<file path="src/rtl/dc_port_arbiter_if.sv">
// Bundle between the dcache read-port arbiter and its requesters/dcache.
// slave: arbiter side; master: requesters, csr and dcache side.
interface dc_port_arbiter_if;
  logic        ptw_req;
  logic        ptw_trans;
  logic [29:0] ptw_addr;
  logic        ptw_gnt;

  logic        fe_req;
  logic [26:0] fe_addr;
  logic        fe_gnt;

  logic        ls_req;
  logic [29:0] ls_addr;
  logic        ls_gnt;

  logic        csr_kill;
  logic [31:0] csr_satp;

  logic        dc_read;
  logic        dc_trans;
  logic [8:0]  dc_asid;
  logic [29:0] dc_addr;
  logic        dc_ready;
  logic [1:0]  arb_owner;

  modport slave (
    input  ptw_req,
    input  ptw_trans,
    input  ptw_addr,
    output ptw_gnt,
    input  fe_req,
    input  fe_addr,
    output fe_gnt,
    input  ls_req,
    input  ls_addr,
    output ls_gnt,
    input  csr_kill,
    input  csr_satp,
    output dc_read,
    output dc_trans,
    output dc_asid,
    output dc_addr,
    input  dc_ready,
    output arb_owner
  );

  modport master (
    output ptw_req,
    output ptw_trans,
    output ptw_addr,
    input  ptw_gnt,
    output fe_req,
    output fe_addr,
    input  fe_gnt,
    output ls_req,
    output ls_addr,
    input  ls_gnt,
    output csr_kill,
    output csr_satp,
    input  dc_read,
    input  dc_trans,
    input  dc_asid,
    input  dc_addr,
    output dc_ready,
    input  arb_owner
  );
endinterface

</file>
<file path="src/rtl/dc_port_arbiter.sv">
// dcache read-port arbiter: ptw > fe > ls, ls anti-starvation, csr_kill.
// Ports: clk_core, reset_n (async, low), bus (dc_port_arbiter_if.slave).
module dc_port_arbiter #(
  parameter int unsigned STARVE_LIMIT = 4
) (
  input logic              clk_core,
  input logic              reset_n,
  dc_port_arbiter_if.slave bus
);

  localparam logic [0:0] S_IDLE  = 1'b0;
  localparam logic [0:0] S_ISSUE = 1'b1;

  localparam logic [1:0] OWN_NONE = 2'b00;
  localparam logic [1:0] OWN_PTW  = 2'b01;
  localparam logic [1:0] OWN_FE   = 2'b10;
  localparam logic [1:0] OWN_LS   = 2'b11;

  localparam logic [3:0] LIMIT = 4'(STARVE_LIMIT);

  logic [0:0]  state_q, state_d;
  logic [1:0]  owner_q, owner_d;
  logic [29:0] addr_q, addr_d;
  logic        trans_q, trans_d;
  logic [3:0]  starve_q, starve_d;

  logic issue;
  logic accept;
  logic ls_kill;
  logic arb_en;
  logic ptw_g, fe_g, ls_g;
  logic ptw_c, fe_c, ls_c;
  logic starved;
  logic win_ptw, win_fe, win_ls;
  logic unused_satp;

  assign issue   = (state_q == S_ISSUE);
  assign accept  = issue & bus.dc_ready;
  assign ls_kill = issue & (owner_q == OWN_LS) & bus.csr_kill;

  assign ptw_g = accept & (owner_q == OWN_PTW);
  assign fe_g  = accept & (owner_q == OWN_FE);
  assign ls_g  = accept & (owner_q == OWN_LS)
               & ~bus.csr_kill;

  // A killed ls access is abandoned, so the port is free to re-arbitrate
  // even if the dcache has not accepted it.
  assign arb_en = ~issue | bus.dc_ready | ls_kill;

  // The requester granted this cycle is not a candidate again.
  assign ptw_c = bus.ptw_req & ~ptw_g;
  assign fe_c  = bus.fe_req & ~fe_g;
  assign ls_c  = bus.ls_req & ~bus.csr_kill & ~ls_g;

  assign starved = (starve_q >= LIMIT);

  assign win_ptw = ptw_c;
  assign win_ls  = ~ptw_c & ls_c & (starved | ~fe_c);
  assign win_fe  = ~ptw_c & fe_c & ~(ls_c & starved);

  always_comb begin
    state_d = state_q;
    owner_d = owner_q;
    addr_d  = addr_q;
    trans_d = trans_q;
    if (arb_en) begin
      unique case (1'b1)
        win_ptw: begin
          state_d = S_ISSUE;
          owner_d = OWN_PTW;
          addr_d  = bus.ptw_addr;
          trans_d = bus.ptw_trans;
        end
        win_fe: begin
          state_d = S_ISSUE;
          owner_d = OWN_FE;
          addr_d  = {3'b000, bus.fe_addr};
          trans_d = 1'b0;
        end
        win_ls: begin
          state_d = S_ISSUE;
          owner_d = OWN_LS;
          addr_d  = bus.ls_addr;
          trans_d = bus.csr_satp[31];
        end
        default: begin
          state_d = S_IDLE;
          owner_d = OWN_NONE;
        end
      endcase
    end
  end

  always_comb begin
    starve_d = starve_q;
    if (arb_en) begin
      if (ls_kill) begin
        starve_d = 4'd0;
      end else if (win_fe & ls_c) begin
        if (starve_q != 4'hf) begin
          starve_d = starve_q + 4'd1;
        end
      end else if (win_ls | ~bus.ls_req) begin
        starve_d = 4'd0;
      end
    end
  end

  always_ff @(posedge clk_core or negedge reset_n) begin
    if (!reset_n) begin
      state_q  <= S_IDLE;
      owner_q  <= OWN_NONE;
      addr_q   <= '0;
      trans_q  <= 1'b0;
      starve_q <= '0;
    end else begin
      state_q  <= state_d;
      owner_q  <= owner_d;
      addr_q   <= addr_d;
      trans_q  <= trans_d;
      starve_q <= starve_d;
    end
  end

  assign bus.ptw_gnt   = ptw_g;
  assign bus.fe_gnt    = fe_g;
  assign bus.ls_gnt    = ls_g;
  assign bus.dc_read   = issue;
  assign bus.dc_trans  = trans_q;
  assign bus.dc_addr   = addr_q;
  assign bus.arb_owner = owner_q;
  assign bus.dc_asid   = bus.csr_satp[30:22];

  assign unused_satp = ^bus.csr_satp[21:0];

endmodule

</file>
<file path="src/flat_wrapper.sv">
// flat-port wrapper written by rule: the top's interface ports become plain ports
module dc_port_arbiter_flat 
#(
  parameter int unsigned STARVE_LIMIT = 4
)
  (clk_core, reset_n, bus_ptw_req, bus_ptw_trans, bus_ptw_addr, bus_ptw_gnt, bus_fe_req, bus_fe_addr, bus_fe_gnt, bus_ls_req, bus_ls_addr, bus_ls_gnt, bus_csr_kill, bus_csr_satp, bus_dc_read, bus_dc_trans, bus_dc_asid, bus_dc_addr, bus_dc_ready, bus_arb_owner);
  dc_port_arbiter_if bus_i ();
  input logic clk_core;
  input logic reset_n;
  input wire logic [$bits(bus_i.ptw_req)-1:0] bus_ptw_req;
  input wire logic [$bits(bus_i.ptw_trans)-1:0] bus_ptw_trans;
  input wire logic [$bits(bus_i.ptw_addr)-1:0] bus_ptw_addr;
  output wire logic [$bits(bus_i.ptw_gnt)-1:0] bus_ptw_gnt;
  input wire logic [$bits(bus_i.fe_req)-1:0] bus_fe_req;
  input wire logic [$bits(bus_i.fe_addr)-1:0] bus_fe_addr;
  output wire logic [$bits(bus_i.fe_gnt)-1:0] bus_fe_gnt;
  input wire logic [$bits(bus_i.ls_req)-1:0] bus_ls_req;
  input wire logic [$bits(bus_i.ls_addr)-1:0] bus_ls_addr;
  output wire logic [$bits(bus_i.ls_gnt)-1:0] bus_ls_gnt;
  input wire logic [$bits(bus_i.csr_kill)-1:0] bus_csr_kill;
  input wire logic [$bits(bus_i.csr_satp)-1:0] bus_csr_satp;
  output wire logic [$bits(bus_i.dc_read)-1:0] bus_dc_read;
  output wire logic [$bits(bus_i.dc_trans)-1:0] bus_dc_trans;
  output wire logic [$bits(bus_i.dc_asid)-1:0] bus_dc_asid;
  output wire logic [$bits(bus_i.dc_addr)-1:0] bus_dc_addr;
  input wire logic [$bits(bus_i.dc_ready)-1:0] bus_dc_ready;
  output wire logic [$bits(bus_i.arb_owner)-1:0] bus_arb_owner;
  assign bus_i.ptw_req = bus_ptw_req;
  assign bus_i.ptw_trans = bus_ptw_trans;
  assign bus_i.ptw_addr = bus_ptw_addr;
  assign bus_ptw_gnt = bus_i.ptw_gnt;
  assign bus_i.fe_req = bus_fe_req;
  assign bus_i.fe_addr = bus_fe_addr;
  assign bus_fe_gnt = bus_i.fe_gnt;
  assign bus_i.ls_req = bus_ls_req;
  assign bus_i.ls_addr = bus_ls_addr;
  assign bus_ls_gnt = bus_i.ls_gnt;
  assign bus_i.csr_kill = bus_csr_kill;
  assign bus_i.csr_satp = bus_csr_satp;
  assign bus_dc_read = bus_i.dc_read;
  assign bus_dc_trans = bus_i.dc_trans;
  assign bus_dc_asid = bus_i.dc_asid;
  assign bus_dc_addr = bus_i.dc_addr;
  assign bus_i.dc_ready = bus_dc_ready;
  assign bus_arb_owner = bus_i.arb_owner;
  dc_port_arbiter #(.STARVE_LIMIT(STARVE_LIMIT)) u_core (.clk_core(clk_core), .reset_n(reset_n), .bus(bus_i));
endmodule
</file>
<file path="config.mk">
export PLATFORM = asap7
export DESIGN_NAME = dc_port_arbiter_flat
export DESIGN_NICKNAME = d
export VERILOG_FILES = /design/src/rtl/dc_port_arbiter_if.sv /design/src/rtl/dc_port_arbiter.sv /design/src/flat_wrapper.sv
export SDC_FILE = /design/constraint.sdc
export NUM_CORES = 1
export LEC_CHECK = 0
export BUFFER_PORTS_ARGS = -buffer_cell BUFx2_ASAP7_75t_R
export CORE_ASPECT_RATIO = 0.6
export CORE_UTILIZATION = 32
export CORNER = BC
export CTS_BUF_LIST = BUFx4_ASAP7_75t_R BUFx8_ASAP7_75t_R BUFx16f_ASAP7_75t_R
export CTS_CLUSTER_DIAMETER = 5
export CTS_CLUSTER_SIZE = 30
export DETAILED_ROUTE_END_ITERATION = 6
export PLACE_DENSITY = 0.63
export SYNTH_ARGS = -nofsm -noshare
export SYNTH_HDL_FRONTEND = slang
export SYNTH_SLANG_ARGS = --single-unit
</file>
<file path="constraint.sdc">
# times in ps, capacitances in fF
create_clock -name clk_core -period 410 [get_ports clk_core]
set_input_delay 82 -clock clk_core [delete_from_list [all_inputs] [get_ports clk_core]]
set_output_delay 82 -clock clk_core [all_outputs]
set_load 2 [all_outputs]
</file>
After elaboration in Yosys (flattened, before gate mapping). Cells that the tools add are included.

Magnitude comparators: 1. Eq/ne operators: 5. Add/subtract/negate cells: 1. Muxes and demuxes: 8. Reductions and logical operators: 5. Bitwise operators: 30.

Operators by type and width (count): $pmux 30 s3 (1); $and 1x1->1 (17); $mux 4 (4); $not 1->1 (9); $pmux 2 s3 (1); $reduce_bool 3->1 (2); $add 4x1->4 const B (1); $eq 2x2->1 const B (2); $ge 4x3->1 const B (1); $ne 4x4->1 const B (1); $or 1x1->1 (4); $ne 3x2->1 const B (1); $pmux 1 s3 (1); $reduce_and 3->1 (1); $reduce_or 3->1 (1); $eq 2x1->1 const B (1); $reduce_and 2->1 (1); $mux 1 (1).

Word-level logic and storage cells: 55. Flip-flop bits (word level): 38.

Longest topological paths before layout. Gate-level depths: netlist of the first run.

Word-level depth: 11. Depth in mapped cells: 8. Gate-level depth less buffers: 6.

Worst setup path after synthesis of the first run. Ideal clock, no wire load.

Path type: input -> register. From: input port bus_dc_ready. To: register u_core.addr_q[0], in the netlist u_core.bus.dc_addr[0]. Buffers on the path: 2. Library setup time: 14.7 ps. Setup slack: 175.2 ps. Data arrival time: 220.2 ps. Data required time: 395.3 ps. Cell stages on the path: 7. Cell sequence: INVx1 > OR4x2 > NAND2x2 > AO21x1 > BUFx6f > BUFx3 > OA21x2.

Longest elaborated chain between the ends: 10. Elaborated cells on any way between the ends: 25. Classes of those cells: 1 x mux; 22 x bitwise; 2 x reduce/logical.

Ends and longest elaborated chain: from (decl) (line flat_wrapper.sv:26) `input wire logic [$bits(bus_i.dc_ready)-1:0] bus_dc_ready;`; $and 1x1->1 (line dc_port_arbiter.sv:38) `assign accept = issue & bus.dc_ready;`; $and 1x1->1 (line dc_port_arbiter.sv:43) `assign ls_g = accept & (owner_q == OWN_LS)`; $and 1x1->1 (line dc_port_arbiter.sv:44) `& ~bus.csr_kill;`; $not 1->1 (line dc_port_arbiter.sv:53) `assign ls_c = bus.ls_req & ~bus.csr_kill & ~ls_g;`; $and 1x1->1 (line dc_port_arbiter.sv:53); $and 1x1->1 (line dc_port_arbiter.sv:59) `assign win_fe = ~ptw_c & fe_c & ~(ls_c & starved);`; $not 1->1 (line dc_port_arbiter.sv:59); $and 1x1->1 (line dc_port_arbiter.sv:59); $reduce_bool 3->1 (no source line); $reduce_and 2->1 (no source line); to (signal assigned) (line dc_port_arbiter.sv:119) `addr_q <= addr_d;`; to (decl) (line dc_port_arbiter.sv:23) `logic [29:0] addr_q, addr_d;`.

Parallel ways exist; a longest one is shown, timed or not. A chain may end at the register's enable or synchronous reset.

Final worst setup path of the first run.
From: input port bus_dc_ready. To: register u_core.addr_q[26], in the netlist u_core.bus.dc_addr[26].

Same word-level chain as after synthesis.

==> impl_metrics.yaml, run 1 <==
cells_and_area:
  nets: 515
  multi_input_area_sq_um: 16.20
  layout.cells.non_filler: 446
  diodes: 0
  final_cell_area_sq_um: 46.13
  drive_gt1_frac: 0.4794
  fillers: 575
  syn2layout_area_growth_pct: 33.11
  seq_area_sq_um: 14.03
setup_path:
  criticalPathCategory: "in2reg"
  end_kind: "flop"
  cp_max_fo: 32
  r2r-start: "u_core.bus.arb_owner[1]$_DFFE_PN0P_"
  critPathLaunch: "bus_dc_ready"
  worst_ep_arrival_time_ps: 301
  cp_slowest_cell: "OR4x2"
  cpPeakStageDelay_ps: 39
  crit_required_ps: 436
  start_kind: "input pin"
  worstPathCellList: "BUFx2 > INVx1 > OR4x2 > NAND2x2 > AO21x2 > BUFx3 > AOI221x1 > AOI21x1"
clock_network:
  clock_latency_ps: 41
  cts.htree.levels: 2
  cts_tree: "built"
  clockBufferDepth: 2
  cts_resized: 0
  path_clk_slew_ps: 15
  numClockSinks: 37
  cts_setup_buffers: 0
  numCtsBuffers: 5
  cts_root_buf: "BUFx4"
  holdBufCountCts: 0
yosys:
  synth_warnings: 1
  synth_cells: 235
  synth_area_leader_cell: "DFFASRHQNx1"
  synth_flop_cell: "DFFASRHQNx1"
  synthArstFlopShare: 1.000
  synth_top_area_share: 0.4047
  yosysMostFrequentCell: "INVx1"
  postSynthAreaPerCell_sq_um: 0.1475
  ys_ff_latch: 37
  synth_common_cells: "41 x INVx1, 37 x DFFASRHQNx1, 21 x AOI21x1"
  seq_area_frac_synth: 0.4047
  syn_area_sq_um: 34.66
  synth_area_leaders: "DFFASRHQNx1 40%, AOI221x1 11%, AOI21x1 7.1%"
  ys_types: 28
timing:
  worstMarginPinSlew_ps: 130.8
  rsz0062_at_grt: "no"
  fin_crit_ps: 274.7
  hold_viol: 0
  fmax_ghz: 3.641
  finClkSkew_ps: 2.712
  tns_ps: 0
  fin_crit_sh: 0.6699
  slew_viol_final: 0
  slew_headroom: 0.5911
  setup_viol: 0
global_route:
  grt_max_degree: 38
  grt_pass1_vias: 2906
  grt_pass1_wl_mm: 1.422
  grt_overflow: 0
  grtUsageTotal: 0.07213
run:
  cap_violations: 0
hold_path:
  hold_class: "reg2reg"
  min-delay-start: "u_core.bus.dc_addr[28]$_DFFE_PN0P_"
placed_design:
  gp_congestion: 0.5467
  place_area_sq_um: 45.34
  placed_cells: 439
  io_buffers: 132
  dpl.hpwl_microns: 713.5
floorplanning:
  io_pins: 173
  row_count: 29
  fp.dieH_microns: 10.06
  start_util: 0.3305
  die_x_microns: 15.44
  fp.dieArea_sq_um: 155.3
  core_sq_um: 104.9
routing:
  via_count: 3018
  first_pass_iters: 3
  avgViaCountPerCell: 6.767
  wl_microns: 924
  drt_iter0_drc: 68
  detail_route.wl_per_cell_microns: 2.072
  ant_nets: 0
  drc: 0
power_and_ir_drop:
  p_per_area_nw_per_um2: 11140
  leakagePower_nw: 19.89
  ir_worst_vdd_mv: 2.451
  power_uw: 514.0
run_status:
  run_status: "complete, no violations"
==> path summary, 6_finish.rpt <==
path,to,slack (ps),cells past startpoint
worst max-delay path,u_core.bus.dc_addr[26]$_DFFE_PN0P_,135,8
min in group asynchronous,u_core.bus.dc_addr[7]$_DFFE_PN0P_,61,1
worst min-delay path,u_core.bus.dc_addr[28]$_DFFE_PN0P_,39,1
worst max register to register,u_core.bus.dc_addr[2]$_DFFE_PN0P_,136,7
worst min register to register,u_core.bus.dc_addr[28]$_DFFE_PN0P_,39,1
max in group asynchronous,u_core.bus.dc_addr[2]$_DFFE_PN0P_,322,1
==> per-layer routing <==
layer,wire length [microns],GRT usage,vias up
M1,-,-,1112
M4,120,0.03782,88
M7,0,0,-
M6,1,0.002026,0
M5,67,0.03135,6
M2,385,0.1756,1574
M3,350,0.1115,238
==> report_power, final <==
part / switching (mW) / internal (mW) / leakage (nW)
Sequential: 0.0295 / 0.172 / 4.42
Combinational: 0.119 / 0.105 / 14.9
Clock: 0.0427 / 0.0459 / 0.609
==> placed cells by master, fill, tap and decap left out <==
| cell type | n |
|---|---|
| OR4x2 | 1 |
| AO32x1 | 16 |
| BUFx4 | 6 |
| BUFx2 | 132 |
| NAND2x2 | 1 |
| NOR2x1 | 2 |
| BUFx8 | 1 |
| OR3x1 | 2 |
| AOI221x1 | 18 |
| OR2x2 | 2 |
| OA21x2 | 16 |
| NAND2x1 | 19 |
| TIEHIx1 | 37 |
| AO21x1 | 3 |
| INVx1 | 41 |
| AOI211x1 | 1 |
| AND3x1 | 4 |
| AND2x4 | 1 |
| OAI22x1 | 1 |
| DFFASRHQNx1 | 37 |
| AO222x2 | 13 |
| AO21x2 | 1 |
| BUFx3 | 3 |
| INVx3 | 1 |
| INVx2 | 1 |
| OA22x2 | 1 |
| AOI21x1 | 21 |
| AND2x2 | 6 |
==> registers in the layout (all words and copies together) (netlist names) <==
name / count
u_core.bus.dc_trans: 1
u_core.starve_q: 3
u_core.bus.arb_owner: 2
u_core.bus.dc_read: 1
u_core.bus.dc_addr: 30
==> area by class of cell <==
cell class | instances | share of cell area
Inverter | 43 | 0.04172
Sequential cell | 37 | 0.3040
Clock buffer | 7 | 0.01707
Multi-Input combinational cell | 129 | 0.3511
Tie cell | 37 | 0.03508
Tap cell | 58 | 0.03666
Timing Repair Buffer | 135 | 0.2143
==> worst max-delay path, delay by kind of cell <==
family	cells	cell delay (ps)
compound gates	3	64
buf+inv	3	58
simple gates	2	75
==> cells by family (layout without fill, tap and decap cells) <==
kind of cell | Yosys count | in the layout | synth area share
compound gates | 91 | 91 | 0.3668
simple gates | 38 | 38 | 0.1001
flops | 37 | 37 | 0.4047
buf+inv | 68 | 185 | 0.1271
other cells | 1 | 37 | 0.001262
==> stage by stage <==
stage               hold slack [ps]  setup slack [ps]  utilization
CTS                           39.54             139.8       0.4399
global route                  40.00             125.5       0.4399
finish                        39.29             135.3       0.4399
floorplan                     38.06             175.2            -
global placement              39.10             102.8       0.4324
detailed placement            39.31             101.7       0.4324
No activity file was read; power rests on OpenSTA's default activity.
==> inputs of run 2 (changes only) <==
==> constraint.sdc (replaced) <==
# times in ps, capacitances in fF
create_clock -name clk_core -period 283 [get_ports clk_core]
set_input_delay 56.6 -clock clk_core [delete_from_list [all_inputs] [get_ports clk_core]]
set_output_delay 56.6 -clock clk_core [all_outputs]
set_load 2 [all_outputs]
==> impl_metrics.yaml, run 2 (synthesis results as in run 1) <==
timing:
  finClkSkew_ps: 1.958
  slew_headroom: 0.5782
  fin_crit_ps: 233.9
  tns_ps: 0
  worstMarginPinSlew_ps: 135.0
  fin_crit_sh: 0.8267
  slew_viol_final: 0
  rsz0062_at_grt: "no"
  hold_viol: 0
  setup_viol: 0
  fmax_ghz: 4.275
cells_and_area:
  syn2layout_area_growth_pct: 34.16
  largest_reg_flops: 30
  nets: 518
  final_cell_mix: "132 x BUFx2, 41 x INVx1, 37 x DFFASRHQNx1, 37 x TIEHIx1, 21 x AOI21x1"
  drive_gt1_frac: 0.4847
  final_cell_area_sq_um: 46.50
  final_common_cell: "BUFx2"
  layout.cells.non_filler: 450
  diodes: 0
power_and_ir_drop:
  ir_worst_vdd_mv: 3.269
  leakagePower_nw: 20.21
  p_per_area_nw_per_um2: 15860
clock_network:
  holdBufCountCts: 0
  cts_tree: "built"
  numCtsBuffers: 5
  cts_root_buf: "BUFx4"
  path_clk_slew_ps: 18
  cts_resized: 0
  numClockSinks: 37
  cts.htree.levels: 2
  clock_latency_ps: 42
  cts_setup_buffers: 0
  clockBufferDepth: 2
global_route:
  grtUsageTotal: 0.07440
  grt_overflow: 0
  grt_pass1_wl_mm: 1.457
  grt_pass1_vias: 2935
  grt_max_degree: 38
floorplanning:
  fp.dieArea_sq_um: 155.3
  fp.dieH_microns: 10.06
  io_pins: 173
  die_x_microns: 15.44
  row_count: 29
  start_util: 0.3305
  core_sq_um: 104.9
setup_path:
  cp_max_fo: 18
  criticalPathCategory: "reg2reg"
  start_kind: "flop"
  r2r-start: "u_core.bus.arb_owner[1]$_DFFE_PN0P_"
  worstReg2RegEnd: "u_core.bus.dc_addr[13]$_DFFE_PN0P_"
  crit_required_ps: 311
  critPathCapture: "u_core.bus.dc_addr[13]$_DFFE_PN0P_"
  worst_ep_arrival_time_ps: 262
  end_kind: "flop"
  critPathLaunch: "u_core.bus.arb_owner[1]$_DFFE_PN0P_"
  regToRegSetupSlack_ps: 49
  rr_worst_depth: 7
placed_design:
  placed_cells: 442
  place_area_sq_um: 45.78
  io_buffers: 132
  dpl.hpwl_microns: 738.5
  gp_congestion: 0.5506
run_status:
  run_status: "complete, no violations"
routing:
  drt_iter0_drc: 77
  wl_microns: 941
  via_count: 3055
  first_pass_iters: 4
  wl_m4_microns: 112
  drc: 0
  ant_nets: 0
  avgViaCountPerCell: 6.789
  wl_m3_microns: 361
  wl_m2_microns: 389
  detail_route.wl_per_cell_microns: 2.091
hold_path:
  hold_class: "in2reg"
run:
  cap_violations: 0
## run 2: changes by cell type in the layout (fill, tap and decap cells not counted), sizes merged
cell and delta:
INV +3, BUF +1
## run 2: worst min path at each step
stage | startpoint | to | slack (ps) | cells past startpoint
final | bus_ptw_trans | u_core.bus.dc_trans$_DFFE_PN0P_ | 26 | 3
after global routing | bus_ptw_trans | u_core.bus.dc_trans$_DFFE_PN0P_ | 25 | 3
after floorplan | u_core.bus.dc_addr[10]$_DFFE_PN0P_ | u_core.bus.dc_addr[10]$_DFFE_PN0P_ | 38 | 1
after global placement | u_core.bus.dc_addr[27]$_DFFE_PN0P_ | u_core.bus.dc_addr[27]$_DFFE_PN0P_ | 39 | 1
after CTS | bus_ptw_trans | u_core.bus.dc_trans$_DFFE_PN0P_ | 25 | 3
after detailed placement | u_core.bus.dc_addr[12]$_DFFE_PN0P_ | u_core.bus.dc_addr[12]$_DFFE_PN0P_ | 39 | 1
## run 2: cell type report
| class | count | area [sq um] |
|---|---|---|
| well taps | 58 | 1.691 |
| repair buffers | 138 | 10.32 |
| inverters | 43 | 1.925 |
| fillers | 585 | 58.36 |
| tie cells | 37 | 1.618 |
| flip-flops and latches | 37 | 14.03 |
| clock inverters | 3 | 0.2041 |
| clock buffers | 5 | 0.5103 |
| multi-input cells | 129 | 16.20 |
## run 2: stage by stage
step	util	total power, mW	hold WS [ps]	worst slack (ps)
floorplan	-	0.5257	38.06	73.56
global placement	0.4366	0.6255	39.12	33.85
detailed placement	0.4366	0.6277	39.41	33.57
CTS	0.4434	0.7446	25.07	50.43
global route	0.4434	0.7694	25.08	41.71
finish	0.4434	0.7376	26.40	49.06
## run 2: worst max-delay path, stage by stage (launching register included)
cell	delay (ps)
DFFASRHQNx1	54
OR2x2	26
OA21x2	23
AOI21x1	15
AO21x2	37
BUFx6f	26
AOI221x1	18
AOI21x1	13
## run 2: per-layer routing
layer / GRT usage / share of wire / vias up
M7: 0 / 0 / -
M3: 0.1190 / 0.38 / 238
M2: 0.1779 / 0.41 / 1602
M1: - / - / 1119
M4: 0.03459 / 0.12 / 90
M6: 0.002026 / 0.0011 / 0
M5: 0.03575 / 0.081 / 6
## run 2: where the power goes
group	leakage [nW]	total, mW	switching [mW]	internal (mW)
combinational	15.3	0.328	0.173	0.156
clock	0.511	0.117	0.0700	0.0469
sequential	4.42	0.293	0.0430	0.249
==> inputs of run 3 (changes only) <==
--- a/config.mk
+++ b/config.mk
@@ -13,7 +13,7 @@
 export CTS_CLUSTER_DIAMETER = 5
 export CTS_CLUSTER_SIZE = 30
 export DETAILED_ROUTE_END_ITERATION = 6
-export PLACE_DENSITY = 0.63
+export PLACE_DENSITY = 0.65
 export SYNTH_ARGS = -nofsm -noshare
 export SYNTH_HDL_FRONTEND = slang
 export SYNTH_SLANG_ARGS = --single-unit
==> constraint.sdc (replaced) <==
# times in ps, capacitances in fF
create_clock -name clk_core -period 207 [get_ports clk_core]
set_input_delay 41.4 -clock clk_core [delete_from_list [all_inputs] [get_ports clk_core]]
set_output_delay 41.4 -clock clk_core [all_outputs]
set_load 2 [all_outputs]
==> impl_metrics.yaml, run 3 (synthesis results as in run 1) <==
hold_path:
  min-delay-start: "bus_ptw_addr[12]"
  whs_endpoint: "u_core.bus.dc_addr[12]$_DFFE_PN0P_"
  hold_class: "in2reg"
  holdPathStages: 3
clock_network:
  numClockSinks: 37
  cts_root_buf: "BUFx4"
  path_clk_slew_ps: 17
  clockBufferDepth: 2
  cts_tree: "built"
  numCtsBuffers: 5
  cts.htree.levels: 2
  clock_latency_ps: 41
setup_path:
  cp_max_fo: 13
  end_kind: "flop"
  crit_required_ps: 235
  r2r-start: "u_core.bus.arb_owner[0]$_DFFE_PN0P_"
  worstPathCellList: "OR4x2 > NAND2x2 > AO21x2 > BUFx6f > BUFx6f > OA21x2"
  criticalPathCategory: "reg2reg"
  start_kind: "flop"
  rr_worst_depth: 6
  cpPeakStageDelay_ps: 57
  cp_common_cell: "BUFx6f"
  worst_ep_arrival_time_ps: 243
  worstReg2RegEnd: "u_core.bus.dc_addr[16]$_DFFE_PN0P_"
  regToRegSetupSlack_ps: -8
  cp_slowest_cell: "DFFASRHQNx1"
placed_design:
  dpl.hpwl_microns: 741.6
  io_buffers: 132
  place_area_sq_um: 47.27
  placed_cells: 457
  gp_congestion: 0.5502
run_status:
  run_status: "finished with violations"
  violations: "negative setup slack"
cells_and_area:
  drive_gt1_frac: 0.5307
  final_cell_mix: "129 x BUFx2, 41 x INVx1, 37 x DFFASRHQNx1, 37 x TIEHIx1, 27 x BUFx3"
  nets: 550
  final_cell_area_sq_um: 50.45
  diodes: 0
  largest_reg_flops: 30
  layout.cells.non_filler: 482
  final_common_cell: "BUFx2"
  syn2layout_area_growth_pct: 45.56
  fillers: 570
global_route:
  grt_pass1_wl_mm: 1.491
  grtUsageTotal: 0.07531
  grt_overflow: 0
  grt_max_degree: 38
  grt_pass1_vias: 3001
floorplanning:
  fp.dieH_microns: 10.06
  start_util: 0.3305
  io_pins: 173
  row_count: 29
  die_x_microns: 15.44
  core_sq_um: 104.9
  fp.dieArea_sq_um: 155.3
routing:
  wl_m2_microns: 431
  ant_nets: 0
  drc: 0
  via_count: 3216
  wl_microns: 993
  wl_m3_microns: 378
  detail_route.wl_per_cell_microns: 2.060
  avgViaCountPerCell: 6.672
  drt_iter0_drc: 39
  wl_m4_microns: 113
  first_pass_iters: 4
power_and_ir_drop:
  combPwrFrac: 0.475
  switchingPower_uw: 401.4
  ir_worst_vdd_mv: 4.696
  intPower_uw: 705.4
  leakagePower_nw: 23.96
  pwr-share-clk: 0.163
  sequentialPowerShare: 0.361
  switching_share: 0.3627
  p_per_area_nw_per_um2: 21940
timing:
  slew_viol_final: 0
  worstMarginPinSlew_ps: 132.8
  rsz0062_at_grt: "yes"
  fin_crit_sh: 1.039
  slew_headroom: 0.5852
  setup_ws_ps: -8.146
  fin_hold_ws_ps: 12.80
  fin_crit_ps: 215.1
  hold_viol: 0
  finClkSkew_ps: 1.940
  setup_viol: 32
  fmax_ghz: 4.648
run:
  cap_violations: 0
-- run 3: cell count changes in the layout (fill, tap and decap cells not counted), sizes merged --
cell and change:
INV -2, BUF +34
-- run 3: cell type report --
type | count | area, sq um | area share
clock buffer | 7 | 0.7873 | 0.01561
clock inverter | 1 | 0.07290 | 0.001445
inverter | 43 | 1.925 | 0.03815
multi-input combinational | 129 | 16.32 | 0.3234
sequential | 37 | 14.03 | 0.2780
tap | 58 | 1.691 | 0.03353
tie | 37 | 1.618 | 0.03208
timing repair buffer | 170 | 14.01 | 0.2777
-- run 3: worst max path at each step --
| stage | from | end | slack (ps) | cells after the start |
|---|---|---|---|---|
| 6_report | u_core.bus.arb_owner[0]$_DFFE_PN0P_ | u_core.bus.dc_addr[16]$_DFFE_PN0P_ | -8 | 6 |
| 5_1_grt | u_core.bus.arb_owner[0]$_DFFE_PN0P_ | u_core.bus.dc_addr[6]$_DFFE_PN0P_ | -12 | 8 |
| 4_1_cts | u_core.bus.arb_owner[0]$_DFFE_PN0P_ | bus_ls_gnt | -5 | 4 |
| 3_5_place_dp | bus_dc_ready | u_core.bus.dc_addr[27]$_DFFE_PN0P_ | -2 | 8 |
| 3_3_place_gp | u_core.bus.arb_owner[1]$_DFFE_PN0P_ | u_core.bus.dc_addr[4]$_DFFE_PN0P_ | -3 | 7 |
| 2_1_floorplan | u_core.bus.arb_owner[1]$_DFFE_PN0P_ | u_core.bus.dc_addr[0]$_DFFE_PN0P_ | 2 | 7 |
-- run 3: worst max-delay path, delay by kind of cell (launching register included) --
kind | cells | cell delay [ps]
compound gates | 2 | 48
buf+inv | 2 | 35
flops | 1 | 57
simple gates | 2 | 58
-- run 3: through the flow --
step	power [mW]	TNS, ps	setup WS, ps	utilization
final	1.107	-149.3	-8.146	0.4811
after CTS	1.089	-57.65	-5.320	0.4695
after global routing	1.151	-297.5	-12.16	0.4811
after floorplan	0.7187	0	2.098	-
after detailed placement	0.8827	-15.39	-2.374	0.4508
after global placement	0.8796	-16.52	-2.526	0.4508
-- run 3: routing by layer --
| metal | track usage | up-vias |
|---|---|---|
| M6 | 0.0008104 | 0 |
| M2 | 0.1892 | 1683 |
| M7 | 0 | - |
| M3 | 0.1221 | 263 |
| M4 | 0.03036 | 83 |
| M5 | 0.02915 | 4 |
| M1 | - | 1183 |
-- run 3: timing repair --
| action | 4_1_cts | 5_1_grt |
|---|---|---|
| gates resized for setup | 16 | 6 |
| hold endpoints to repair | 0 | 0 |
| setup buffers | 5 | 7 |
| endpoints found under the setup margin | 33 | 33 |
| pin swaps | 6 | 2 |
| cloned | 3 | 2 |
| hold buffers | 0 | 0 |
-- run 3: power by group through the flow --
stage | Clock (mW) | Combinational (mW) | Sequential [mW]
2_1_floorplan | 0 | 0.319 | 0.400
3_3_place_gp | 0 | 0.474 | 0.406
3_5_place_dp | 0 | 0.477 | 0.406
4_1_cts | 0.186 | 0.503 | 0.400
5_1_grt | 0.196 | 0.550 | 0.405
6_report | 0.181 | 0.526 | 0.400
